## config.mk

```make
export PLATFORM = asap7
export DESIGN_NAME = emboss_stream_filter
export DESIGN_NICKNAME = d
export VERILOG_FILES = /design/src/rtl/emboss_stream_filter.sv
export SDC_FILE = /design/constraint.sdc
export NUM_CORES = 1
export LEC_CHECK = 0
export ABC_AREA = 1
export ABC_CLOCK_PERIOD_IN_PS = 1260
export BUFFER_PORTS_ARGS = -buffer_cell BUFx2_ASAP7_75t_R
export CORE_ASPECT_RATIO = 0.9
export CORE_MARGIN = 2.5
export CORE_UTILIZATION = 55
export CORNER = WC
export DETAILED_ROUTE_END_ITERATION = 12
export PLACE_DENSITY = 0.87
export SLEW_MARGIN = 20
export SYNTH_ARGS = -nofsm -noshare
export SYNTH_HDL_FRONTEND = slang
export SYNTH_HIERARCHICAL = 1
export SYNTH_MINIMUM_KEEP_SIZE = 0
export SYNTH_SLANG_ARGS = --single-unit
```

## constraint.sdc

```tcl
# times in ps, capacitances in fF
create_clock -name i_user_clk -period 1260 [get_ports i_user_clk]
set_input_delay 189 -clock i_user_clk [delete_from_list [all_inputs] [get_ports i_user_clk]]
set_output_delay 189 -clock i_user_clk [all_outputs]
set_load 5 [all_outputs]
```

## src/rtl/emboss_stream_filter.sv

```systemverilog
// Streaming emboss filter: each output pixel is 128 + (pixel - left neighbour), clamped to 0..255.
// One-word output register with pass-through backpressure; line/frame position tracked for q0 and frame_done.

module emboss_lane #(
    parameter int PW = 8
) (
    input  logic [PW-1:0] pix,
    input  logic [PW-1:0] prev,
    output logic [PW-1:0] q
);
    localparam logic [PW+1:0] BIAS = (PW+2)'(1 << (PW - 1));

    // Two guard bits: range is -127..383, so bit PW+1 flags negative and bit PW flags overflow.
    logic [PW+1:0] sum;

    always_comb begin
        sum = BIAS + {2'b00, pix} - {2'b00, prev};
        if (sum[PW+1])
            q = '0;
        else if (sum[PW])
            q = '1;
        else
            q = sum[PW-1:0];
    end
endmodule

module emboss_stream_filter #(
    parameter int LINE_WORDS  = 80,
    parameter int FRAME_LINES = 480
) (
    input  logic        i_user_clk,
    input  logic        i_rst_n,
    input  logic        i_str_data_valid,
    output logic        o_str_ack,
    input  logic [63:0] i_str_data,
    output logic        o_str_data_valid,
    input  logic        i_str_ack,
    output logic [63:0] o_str_data,
    output logic        o_frame_done
);
    localparam int NUM_LANES = 8;
    localparam int VEC_W     = 8;
    localparam int WW = (LINE_WORDS  > 1) ? $clog2(LINE_WORDS)  : 1;
    localparam int LW = (FRAME_LINES > 1) ? $clog2(FRAME_LINES) : 1;

    logic [NUM_LANES-1:0][VEC_W-1:0] pix, prev, q;
    logic [VEC_W-1:0] last_pix;
    logic [WW-1:0]    word_cnt;
    logic [LW-1:0]    line_cnt;
    logic             in_xfer, word_last, line_last;

    assign o_str_ack = !o_str_data_valid || i_str_ack;
    assign in_xfer   = i_str_data_valid && o_str_ack;
    assign word_last = (word_cnt == WW'(LINE_WORDS - 1));
    assign line_last = (line_cnt == LW'(FRAME_LINES - 1));
    assign pix       = i_str_data;

    // At line start pixel 0 is its own neighbour, so q0 comes out flat (128).
    assign prev[0] = (word_cnt == '0) ? pix[0] : last_pix;

    genvar k;
    generate
        for (k = 1; k < NUM_LANES; k++) begin : g_prev
            assign prev[k] = pix[k-1];
        end
        for (k = 0; k < NUM_LANES; k++) begin : g_lane
            emboss_lane #(.PW(VEC_W)) u_lane (
                .pix  (pix[k]),
                .prev (prev[k]),
                .q    (q[k])
            );
        end
    endgenerate

    always_ff @(posedge i_user_clk or negedge i_rst_n) begin
        if (!i_rst_n) begin
            o_str_data_valid <= 1'b0;
            o_str_data       <= '0;
            last_pix         <= '0;
        end else if (in_xfer) begin
            o_str_data_valid <= 1'b1;
            o_str_data       <= q;
            last_pix         <= pix[NUM_LANES-1];
        end else if (i_str_ack) begin
            o_str_data_valid <= 1'b0;
        end
    end

    always_ff @(posedge i_user_clk or negedge i_rst_n) begin
        if (!i_rst_n) begin
            word_cnt     <= '0;
            line_cnt     <= '0;
            o_frame_done <= 1'b0;
        end else begin
            o_frame_done <= in_xfer && word_last && line_last;
            if (in_xfer) begin
                if (word_last) begin
                    word_cnt <= '0;
                    line_cnt <= line_last ? '0 : line_cnt + 1'b1;
                end else begin
                    word_cnt <= word_cnt + 1'b1;
                end
            end
        end
    end
endmodule

```

### Word-level counts from Yosys, hierarchy flattened

Index checks and enable logic that the tools add are counted.

* flip-flop bits (word level): 90
* bits of input ports: 68
* logic and storage cells: 55
* output and inout port bits: 67

* mux-type cells: 21
* add/subtract/negate cells: 18
* eq/ne operators: 2
* reductions and logical operators: 8

Operator list (number)
* 8-bit two-way mux: 17
* 10-bit by 8-bit subtractor with 10-bit output: 8
* 8-bit by 8-bit adder with 9-bit output (first input constant): 8
* 9-bit by 1-bit adder with 9-bit output (second input constant): 1
* 9-bit equality test (second input constant): 1
* 9-bit two-way mux: 1
* 7-bit by 1-bit adder with 7-bit output (second input constant): 1
* 7-bit equality test (second input constant): 1
* 7-bit zero test: 1
* 7-bit two-way mux: 1
* 1-bit logical AND: 3
* 1-bit two-way mux: 2
* 2-bit AND reduction: 1
* 2-bit nonzero test: 1
* 1-bit zero test: 1
* 1-bit logical OR: 1

### Depth between registers and ports, before layout

Gate-level depths: netlist of the first run.

* word-level depth: 5
* mapped depth: 16
* gate-level depth less buffers: 16

### Cells and area by module

Netlist of the first run, hierarchy kept.

Modules (own cells, without submodules)
* emboss_lane: cells an instance 95, area each 10.250 µm², instances 8, seq. area each 0.000 µm²
* emboss_stream_filter: cells an instance 445, area each 63.204 µm², instances 1, seq. area each 34.117 µm²

### Least setup slack after synthesis of the first run

OpenSTA, ideal clock, no wires.

* kind: flip-flop to flip-flop
* start: register word_cnt[4]
* end: register o_str_data[0]
* slack: 566.5 ps
* path buffers: 0
* required time: 1225.2 ps
* clock period less this slack: 693.5 ps
* arrival: 658.7 ps
* cell stages (with the launch flop): 17
* setup time: 34.8 ps
* cell sequence: DFFASRHQNx1 > AND2x2 > NAND3x1 > INVx1 > AO21x1 > AND2x2 > INVx1 > NOR2x1 > OR2x2 > FAx1 > INVx1 > AOI21x1 > AOI21x1 > OAI21x1 > NOR3x2 > AOI21x1 > AO21x1

RTL lines
* from (decl): RTL line 48 `logic [WW-1:0] word_cnt;`
* from (signal assigned): RTL line 101 `word_cnt <= word_cnt + 1'b1;`
* to (signal assigned): RTL line 82 `o_str_data <= q;`
* to (decl): RTL line 38 `output logic [63:0] o_str_data,`

==> flow_metrics.tcl, run 1 <==
set metrics [dict create \
    path_cells "AND2x2 -> NAND3x1 -> INVx1 -> AO21x1 -> AND2x2 -> INVx1 -> NOR2x1 -> OR2x2 -> FAx1 -> INVx1 -> AOI21x1 -> AOI21x1 -> OAI21x1 -> NOR3x2 -> AOI21x1 -> AO21x1" \
    start_util 0.563 \
    grt_pass1_vias 9266 \
    cts_buffer_depth 2 \
    n_fill_cell 1385 \
    worstPathArrival_ps 822 \
    die_x_um 22.1 \
    rsz0062_at_grt "false" \
    p_leak_uw 1.56 \
    grt_pass1_wl_mm 4.47 \
    fmax_ghz 1.34 \
    dpl_cell_area_um2 161 \
    drv_slew 0 \
    hold_violations 0 \
    dieArea_um2 452 \
    fin_crit_ps 748 \
    viasPerCell 6.30 \
    m4_usage 0.0237 \
    nets 1503 \
    crit_type "register to register" \
    power_density_nw_per_um2 2070 \
    dpl.hpwl_mm 2.38 \
    yosys.area.top_type "DFFASRHQNx1" \
    path_clk_slew_ps 51 \
    slew-limit-headroom 0.319 \
    core_area_um2 258 \
    first_pass_iters 3 \
    num_io_pins 135 \
    startpoint_type "register" \
    clk_latency_ps 102 \
    synthDistinctLibCells 30 \
    synthToLayoutAreaGrowth_pct 12.9 \
    p_switching_uw 151 \
    setup-tns-final_ps 0 \
    swShare 0.445 \
    synth-seq-cells 90 \
    combPwrFrac 0.617 \
    detailedRoute.firstIterationViolations 140 \
    crit_fanout 9 \
    htreeDepth 3 \
    post_cts_resized 0 \
    cts_root_buf "BUFx4" \
    fin_skew_ps 10.1 \
    crit_end "o_str_data[1]" \
    crit_family "simple AND/OR/NAND/NOR gates" \
    wl_per_cell_um 1.79 \
    num_vias 9733 \
    globalplace.congestion 0.554 \
    final_antenna_net_count 0 \
    routed_wl_mm 2.76 \
    dieHeight_um 20.4 \
    cts-buffers-inserted 9 \
    reg2reg_depth 16 \
    timing.final.crit_share 0.593 \
    use_m3 0.158 \
    cap_violations 0 \
    p_int_uw 186 \
    grt_usage 0.0752 \
    endpoint_kind "register" \
    synthTopCellsByArea "DFFASRHQNx1 23%, XOR2x2 12%, AOI21x1 12%, INVx1 6.8%, AND2x2 6.4%" \
    diodes 0 \
    synth-async-reset-ratio 1.00 \
    seq_area_um2 34.1 \
    cts_tree "done" \
    ys_seq_area_frac 0.235 \
    path_depth 16 \
    regToRegEndpoint "o_str_data[1]" \
    cp_slowest_cell "DFFASRHQNx1" \
    yosys_warnings 40 \
    synth_top_flop_cell "DFFASRHQNx1" \
    clock-sinks 90 \
    required_ps 1335 \
    worst_slack_ps 512 \
    r2r_slack_ps 512 \
    grt_overflow 0 \
    layout-drive-gt1-share 0.356 \
    setup_viol 0 \
    power.clock.fraction 0.122 \
    grt_use_m2 0.157 \
    final_cell_mix "227 x INVx1, 144 x AOI21x1, 135 x BUFx2" \
    run_status "finished, final reports clean" \
    crit_start "word_cnt[4]" \
    max-vdd-ir-drop_mv 0.741 \
    final_common_cell "INVx1" \
    synth_cells 1205 \
    multi_input_area_um2 98.5 \
    dp_slack_ps 515 \
    drc 0 \
    seqPwrFrac 0.261 \
    syn_avg_cell_area_um2 0.120 \
    cp_slowest_stage_delay_ps 126 \
    grt_max_degree 79 \
    synth_top_area_share 0.235 \
    numPortBuffers 134 \
    worstMarginPinSlew_ps 218 \
    hold_class "primary input to async pin" \
    cts_setup_buffers 0 \
    cp_num_buf_inv 3 \
    holdBufCountCts 0 \
    top_usage_layer "M3" \
    r2r-start "word_cnt[4]" \
    syn_area_um2 145 \
    row_count 56 \
    stdcell_area_um2 164 \
]
worst min path at each step:
stage	endpoint	slack [ps]	depth (start not counted)
2_1_floorplan	line_cnt[4]	97	1
3_3_place_gp	line_cnt[4]	103	1
3_5_place_dp	line_cnt[4]	104	1
5_1_grt	last_pix[6]	77	1
4_1_cts	line_cnt[4]	104	1
6_report	last_pix[0]	84	1
state kept, by name (all words and copies together), names as in the netlist:
name and flops:
o_str_data 64, line_cnt 9, last_pix 8, word_cnt 7
o_frame_done 1, o_str_data_valid 1
metal layers:
metal	wire [um]	up-vias
M1	-	4007
M2	956	5185
M3	1390	420
M4	262	121
M5	155	0
M6	0	0
M7	0	-
Yosys cell counts, types with 3 or more instances:
library cell / instances
INVx2: 17
NOR3x2: 8
NAND3x1: 9
XNOR2x2: 42
NOR2x2: 20
XOR2x2: 107
AO21x1: 87
FAx1: 8
DFFASRHQNx1: 90
NAND2x1: 74
NOR2x1: 99
AO21x2: 3
OR3x1: 8
AND2x2: 106
BUFx2: 12
NOR3x1: 6
AOI21x1: 144
INVx1: 227
OA21x2: 9
BUFx6f: 3
AND3x1: 4
NAND2x2: 3
OAI21x1: 59
XOR2x1: 16
OR2x2: 32
AND2x4: 8
stage by stage:
step	utilization	std cells	hold WS (ps)	total power, uW
after detailed placement	0.623	1526	104	300
after global placement	0.623	1526	103	298
after floorplan	-	1294	97.0	265
after global routing	0.635	1544	77.1	353
after CTS	0.633	1542	104	341
final	0.635	1544	83.9	339
worst reg2reg max path, stage by stage (launching register included):
cell	delay (ps)
DFFASRHQNx1	126
AND2x2	52
NAND3x1	53
INVx1	64
AO21x1	48
AND2x2	34
INVx1	16
NOR2x1	25
OR2x2	44
FAx1	31
INVx1	31
AOI21x1	25
AOI21x1	24
OAI21x1	39
NOR3x2	52
AOI21x1	29
AO21x1	30
area by class of cell:
class	instances	area share
multi-input cells	853	0.601
clock buffers	9	0.00560
inverters	244	0.0667
well taps	112	0.0199
tie cells	90	0.0240
repair buffers	139	0.0653
flip-flops and latches	90	0.208
clock inverters	7	0.00978
cells by family (layout without fill, tap and decap cells):
| logic type | Yosys count | count (layout) | share of synthesized area |
|---|---|---|---|
| AND/OR/NAND/NOR | 378 | 378 | 0.259 |
| AO/OA/AOI/OAI | 302 | 302 | 0.224 |
| buffers and inverters | 261 | 399 | 0.0867 |
| XOR/XNOR | 165 | 165 | 0.184 |
| flip-flops | 90 | 90 | 0.235 |
| adder cells (fa/ha/maj) | 8 | 8 | 0.0112 |
| other | 1 | 90 | 0.000301 |
power by group through the flow:
stage                     combinational, uW  sequential [uW]  clock [uW]
after floorplan                         175             89.7           0
after global placement                  208             90.1           0
after detailed placement                210             90.6           0
after CTS                               210             88.6        41.5
after global routing                    220             89.5        43.8
final                                   209             88.4        41.2
Note: power is estimated with default switching activity, not from simulation.
==> run 2: changes to the inputs <==
--- a/config.mk
+++ b/config.mk
@@ -6,7 +6,7 @@
 export NUM_CORES = 1
 export LEC_CHECK = 0
 export ABC_AREA = 1
-export ABC_CLOCK_PERIOD_IN_PS = 1260
+export ABC_CLOCK_PERIOD_IN_PS = 726
 export BUFFER_PORTS_ARGS = -buffer_cell BUFx2_ASAP7_75t_R
 export CORE_ASPECT_RATIO = 0.9
 export CORE_MARGIN = 2.5
==> constraint.sdc (replaced) <==
# times in ps, capacitances in fF
create_clock -name i_user_clk -period 726 [get_ports i_user_clk]
set_input_delay 108.9 -clock i_user_clk [delete_from_list [all_inputs] [get_ports i_user_clk]]
set_output_delay 108.9 -clock i_user_clk [all_outputs]
set_load 5 [all_outputs]
==> flow_metrics.tcl, run 2 (synthesized netlist as in run 1, its figures left out) <==
set metrics [dict create \
    cts_buffer_depth 2 \
    layout-drive-gt1-share 0.357 \
    whs_path_depth 2 \
    startpoint_type "register" \
    dpl_cell_area_um2 161 \
    row_count 56 \
    path_cells "NAND3x1 -> INVx1 -> AO21x1 -> AND2x2 -> INVx1 -> NOR2x1 -> OR2x2 -> FAx1 -> INVx1 -> AOI21x1 -> AOI21x1 -> OAI21x1 -> NOR3x2 -> AOI21x1 -> AO21x1" \
    fmax_ghz 1.52 \
    power_density_nw_per_um2 3620 \
    crit_family "simple AND/OR/NAND/NOR gates" \
    crit_fanout 8 \
    largest_register_ffs 64 \
    cp_slowest_cell "DFFASRHQNx1" \
    routed-wl-m3_mm 1.39 \
    cts-buffers-inserted 9 \
    viasPerCell 6.33 \
    dieArea_um2 452 \
    cap_violations 0 \
    core_area_um2 258 \
    routed_wl_mm 2.78 \
    largest_register "o_str_data" \
    crit_type "register to register" \
    reg_top3 "o_str_data x64, line_cnt x9, last_pix x8" \
    cp_num_buf_inv 3 \
    dp.cells 1531 \
    worstMarginPinSlew_ps 209 \
    holdBufCountCts 0 \
    num_vias 9793 \
    reg2reg_depth 15 \
    m4WireLength_um 240 \
    rsz0062_at_grt "false" \
    slew-limit-headroom 0.346 \
    globalplace.congestion 0.549 \
    clk_latency_ps 101 \
    drv_slew 0 \
    grt_max_degree 58 \
    crit_start "word_cnt[0]" \
    cp_slowest_stage_delay_ps 126 \
    max-vdd-ir-drop_mv 1.37 \
    cts_tree "done" \
    num_io_pins 135 \
    final_cell_mix "227 x INVx1, 144 x AOI21x1, 139 x BUFx2" \
    setup_viol 0 \
    final_antenna_net_count 0 \
    r2r-start "word_cnt[0]" \
    grt_usage 0.0757 \
    fin_skew_ps 10.2 \
    dpl.hpwl_mm 2.43 \
    path_clk_slew_ps 52 \
    wl_m2_um 972 \
    grt_pass1_wl_mm 4.50 \
    numPortBuffers 134 \
    dieHeight_um 20.4 \
    required_ps 798 \
    synthToLayoutAreaGrowth_pct 12.6 \
    cts_setup_buffers 0 \
    endpoint_kind "register" \
    hold_class "primary input to register" \
    detailedRoute.firstIterationViolations 100 \
    worstPathArrival_ps 732 \
    start_util 0.563 \
    p_leak_uw 1.55 \
    fin_crit_ps 659 \
    top_layer "M5" \
    grt_overflow 0 \
    run_status "finished, final reports clean" \
    path_depth 15 \
    diodes 0 \
    htreeDepth 3 \
    stdcell_area_um2 164 \
    nets 1506 \
    cts_root_buf "BUFx4" \
    wl_per_cell_um 1.80 \
    min_from "i_str_data[56]" \
    first_pass_iters 4 \
    drc 0 \
    clock-sinks 90 \
    die_x_um 22.1 \
    timing.final.crit_share 0.908 \
    final_common_cell "INVx1" \
    hold_violations 0 \
    grt_pass1_vias 9251 \
    post_cts_resized 0 \
    fin_cells 1547 \
    setup-tns-final_ps 0 \
]
-- run 2: cell types whose count changed in the layout (fill, tap and decap cells not counted) --
cell          change
BUFx2             +4
INVx5             +1
BUFx16f           -2
INVx8             +1
BUFx3             +1
CKINVDCx8         +2
CKINVDCx5p33      -3
INVx4             -1
-- run 2: layout make-up --
class                           instances  area, um^2
Multi-Input combinational cell        853        98.5
Inverter                              244        10.9
Sequential cell                        90        34.1
Tie cell                               90        3.94
Tap cell                              112        3.27
Clock buffer                            9       0.919
Clock inverter                          7        1.44
Fill cell                            1404        94.5
Timing Repair Buffer                  142        10.4
-- run 2: path summary, 6_finish.rpt --
check	end	slack (ps)
worst max-delay path	o_str_data[7]	67
worst min-delay path	last_pix[0]	39
worst max register to register	o_str_data[7]	67
worst min register to register	line_cnt[4]	101
max in group asynchronous	word_cnt[1]	503
min in group asynchronous	o_frame_done	42
-- run 2: per-layer routing --
| layer | GRT usage | up-vias |
|---|---|---|
| M1 | - | 4013 |
| M2 | 0.157 | 5245 |
| M3 | 0.160 | 409 |
| M4 | 0.0222 | 126 |
| M5 | 0.0285 | 0 |
| M6 | 0 | 0 |
| M7 | 0 | - |
-- run 2: stage by stage --
step	utilization	power (uW)	hold WS [ps]	setup WS, ps
3_5_place_dp	0.625	524	102	70.4
5_1_grt	0.634	615	30.6	37.0
3_3_place_gp	0.625	519	101	82.8
4_1_cts	0.634	595	35.4	65.5
6_report	0.634	591	39.5	66.8
2_1_floorplan	-	458	80.7	32.5
-- run 2: power by group --
group | internal, uW | total, uW | leakage (uW) | switching (uW)
sequential | 140 | 152 | 0.215 | 11.8
combinational | 160 | 366 | 1.30 | 204
clock | 24.8 | 73.4 | 0.0322 | 48.6
total | 325 | 591 | 1.55 | 265
-- run 2: worst register-to-register path: stages (launching register included) --
cell	delay (ps)
DFFASRHQNx1	126
NAND3x1	42
INVx1	42
AO21x1	43
AND2x2	33
INVx1	16
NOR2x1	26
OR2x2	45
FAx1	30
INVx1	32
AOI21x1	27
AOI21x1	23
OAI21x1	38
NOR3x2	51
AOI21x1	28
AO21x1	31
==> run 3: changes to the inputs <==
--- a/config.mk
+++ b/config.mk
@@ -8,7 +8,7 @@
 export ABC_AREA = 1
 export ABC_CLOCK_PERIOD_IN_PS = 726
 export BUFFER_PORTS_ARGS = -buffer_cell BUFx2_ASAP7_75t_R
-export CORE_ASPECT_RATIO = 0.9
+export CORE_ASPECT_RATIO = 0.8
 export CORE_MARGIN = 2.5
 export CORE_UTILIZATION = 55
 export CORNER = WC
==> flow_metrics.tcl, run 3 (synthesized netlist as in run 1, its figures left out) <==
set metrics [dict create \
    numPortBuffers 134 \
    power_density_nw_per_um2 3630 \
    fin_crit_ps 670 \
    fin_skew_ps 10.8 \
    clk_latency_ps 102 \
    cts_root_buf "BUFx4" \
    wl_per_cell_um 1.84 \
    diodes 0 \
    cts-buffers-inserted 9 \
    crit_fanout 8 \
    rsz0062_at_grt "false" \
    power.clock.fraction 0.125 \
    cap_violations 0 \
    dieHeight_um 19.5 \
    hold_violations 0 \
    crit_type "register to register" \
    p_leak_uw 1.55 \
    layout-drive-gt1-share 0.357 \
    p_switching_uw 265 \
    htreeDepth 3 \
    endpoint_kind "register" \
    grt_pass1_vias 9372 \
    power.total_uw 592 \
    drv_slew 0 \
    post_cts_resized 0 \
    fmax_ghz 1.49 \
    reg2reg_depth 15 \
    core_area_um2 259 \
    first_pass_iters 4 \
    synthToLayoutAreaGrowth_pct 12.5 \
    dieArea_um2 453 \
    largest_register "o_str_data" \
    final_common_cell "INVx1" \
    grt_usage 0.0765 \
    dpl_cell_area_um2 161 \
    path_clk_slew_ps 52 \
    num_vias 9908 \
    run_status "finished, final reports clean" \
    whs_ps 27.7 \
    p_int_uw 325 \
    cts_setup_buffers 0 \
    max-vdd-ir-drop_mv 1.34 \
    hold_class "primary input to async pin" \
    n_fill_cell 1441 \
    grt_max_degree 57 \
    row_count 53 \
    holdBufCountCts 0 \
    setup-tns-final_ps 0 \
    drc 0 \
    detailedRoute.firstIterationViolations 111 \
    swShare 0.448 \
    nets 1506 \
    worstMarginPinSlew_ps 228 \
    viasPerCell 6.43 \
    cts_tree "done" \
    setup_viol 0 \
    dpl.hpwl_mm 2.43 \
    seqPwrFrac 0.257 \
    combPwrFrac 0.618 \
    final_antenna_net_count 0 \
    grt_pass1_wl_mm 4.57 \
    num_io_pins 135 \
    routed_wl_mm 2.83 \
    die_x_um 23.2 \
    reg_top3 "o_str_data x64, line_cnt x9, last_pix x8" \
    finish.utilization 0.631 \
    stdcell_area_um2 163 \
    required_ps 797 \
    cts_buffer_depth 2 \
    start_util 0.561 \
    grt_overflow 0 \
    clock-sinks 90 \
    globalplace.congestion 0.561 \
    slew-limit-headroom 0.286 \
    startpoint_type "register" \
    largest_register_ffs 64 \
    timing.final.crit_share 0.922 \
    worstPathArrival_ps 741 \
    final_cell_mix "227 x INVx1, 144 x AOI21x1, 139 x BUFx2" \
]
## run 3: critical path: stages, from the launching register on
cell	delay [ps]
DFFASRHQNx1	126
NAND3x1	42
INVx1	42
AO21x1	43
AND2x2	34
INVx1	16
NOR2x1	25
OR2x2	44
FAx1	35
INVx1	34
AOI21x1	26
AOI21x1	22
OAI21x1	39
NOR3x2	52
AOI21x1	30
AO21x1	32
## run 3: through the flow
step	cells	worst slack, ps
3_3_place_gp	1525	82.1
4_1_cts	1541	52.7
5_1_grt	1541	19.5
3_5_place_dp	1525	62.8
2_1_floorplan	1294	32.5
6_report	1541	56.3
## run 3: path summary, 6_finish.rpt
| check | to | slack (ps) | from |
|---|---|---|---|
| max reg2reg | o_str_data[6] | 56 | word_cnt[0] |
| min in group i_user_clk | last_pix[0] | 40 | i_str_data[56] |
| max | o_str_data[6] | 56 | word_cnt[0] |
| min | line_cnt[6] | 28 | i_rst_n |
| max in group asynchronous | o_str_data[33] | 519 | i_rst_n |
| min reg2reg | line_cnt[4] | 101 | line_cnt[4] |
## run 3: power by group through the flow
| stage | registers (uW) | logic [uW] | clock network, uW |
|---|---|---|---|
| finish | 152 | 366 | 74.0 |
| global route | 154 | 385 | 78.5 |
| CTS | 152 | 369 | 74.6 |
| detailed placement | 155 | 369 | 0 |
| global placement | 155 | 364 | 0 |
| floorplan | 155 | 303 | 0 |
## run 3: final cells by class
cell class	instances	area [um^2]	share of cell area
Tie cell	90	3.94	0.0241
Inverter	244	10.9	0.0669
Tap cell	106	3.09	0.0189
Multi-Input combinational cell	853	98.5	0.603
Sequential cell	90	34.1	0.209
Clock buffer	9	0.919	0.00562
Clock inverter	7	1.44	0.00884
Timing Repair Buffer	142	10.4	0.0639
## run 3: routing by layer
metal	global-route usage	vias up	wire [um]
M1	-	4010	-
M2	0.166	5348	1020
M3	0.155	426	1390
M4	0.0216	118	259
M5	0.0301	6	165
M6	0	0	0
M7	0	-	0
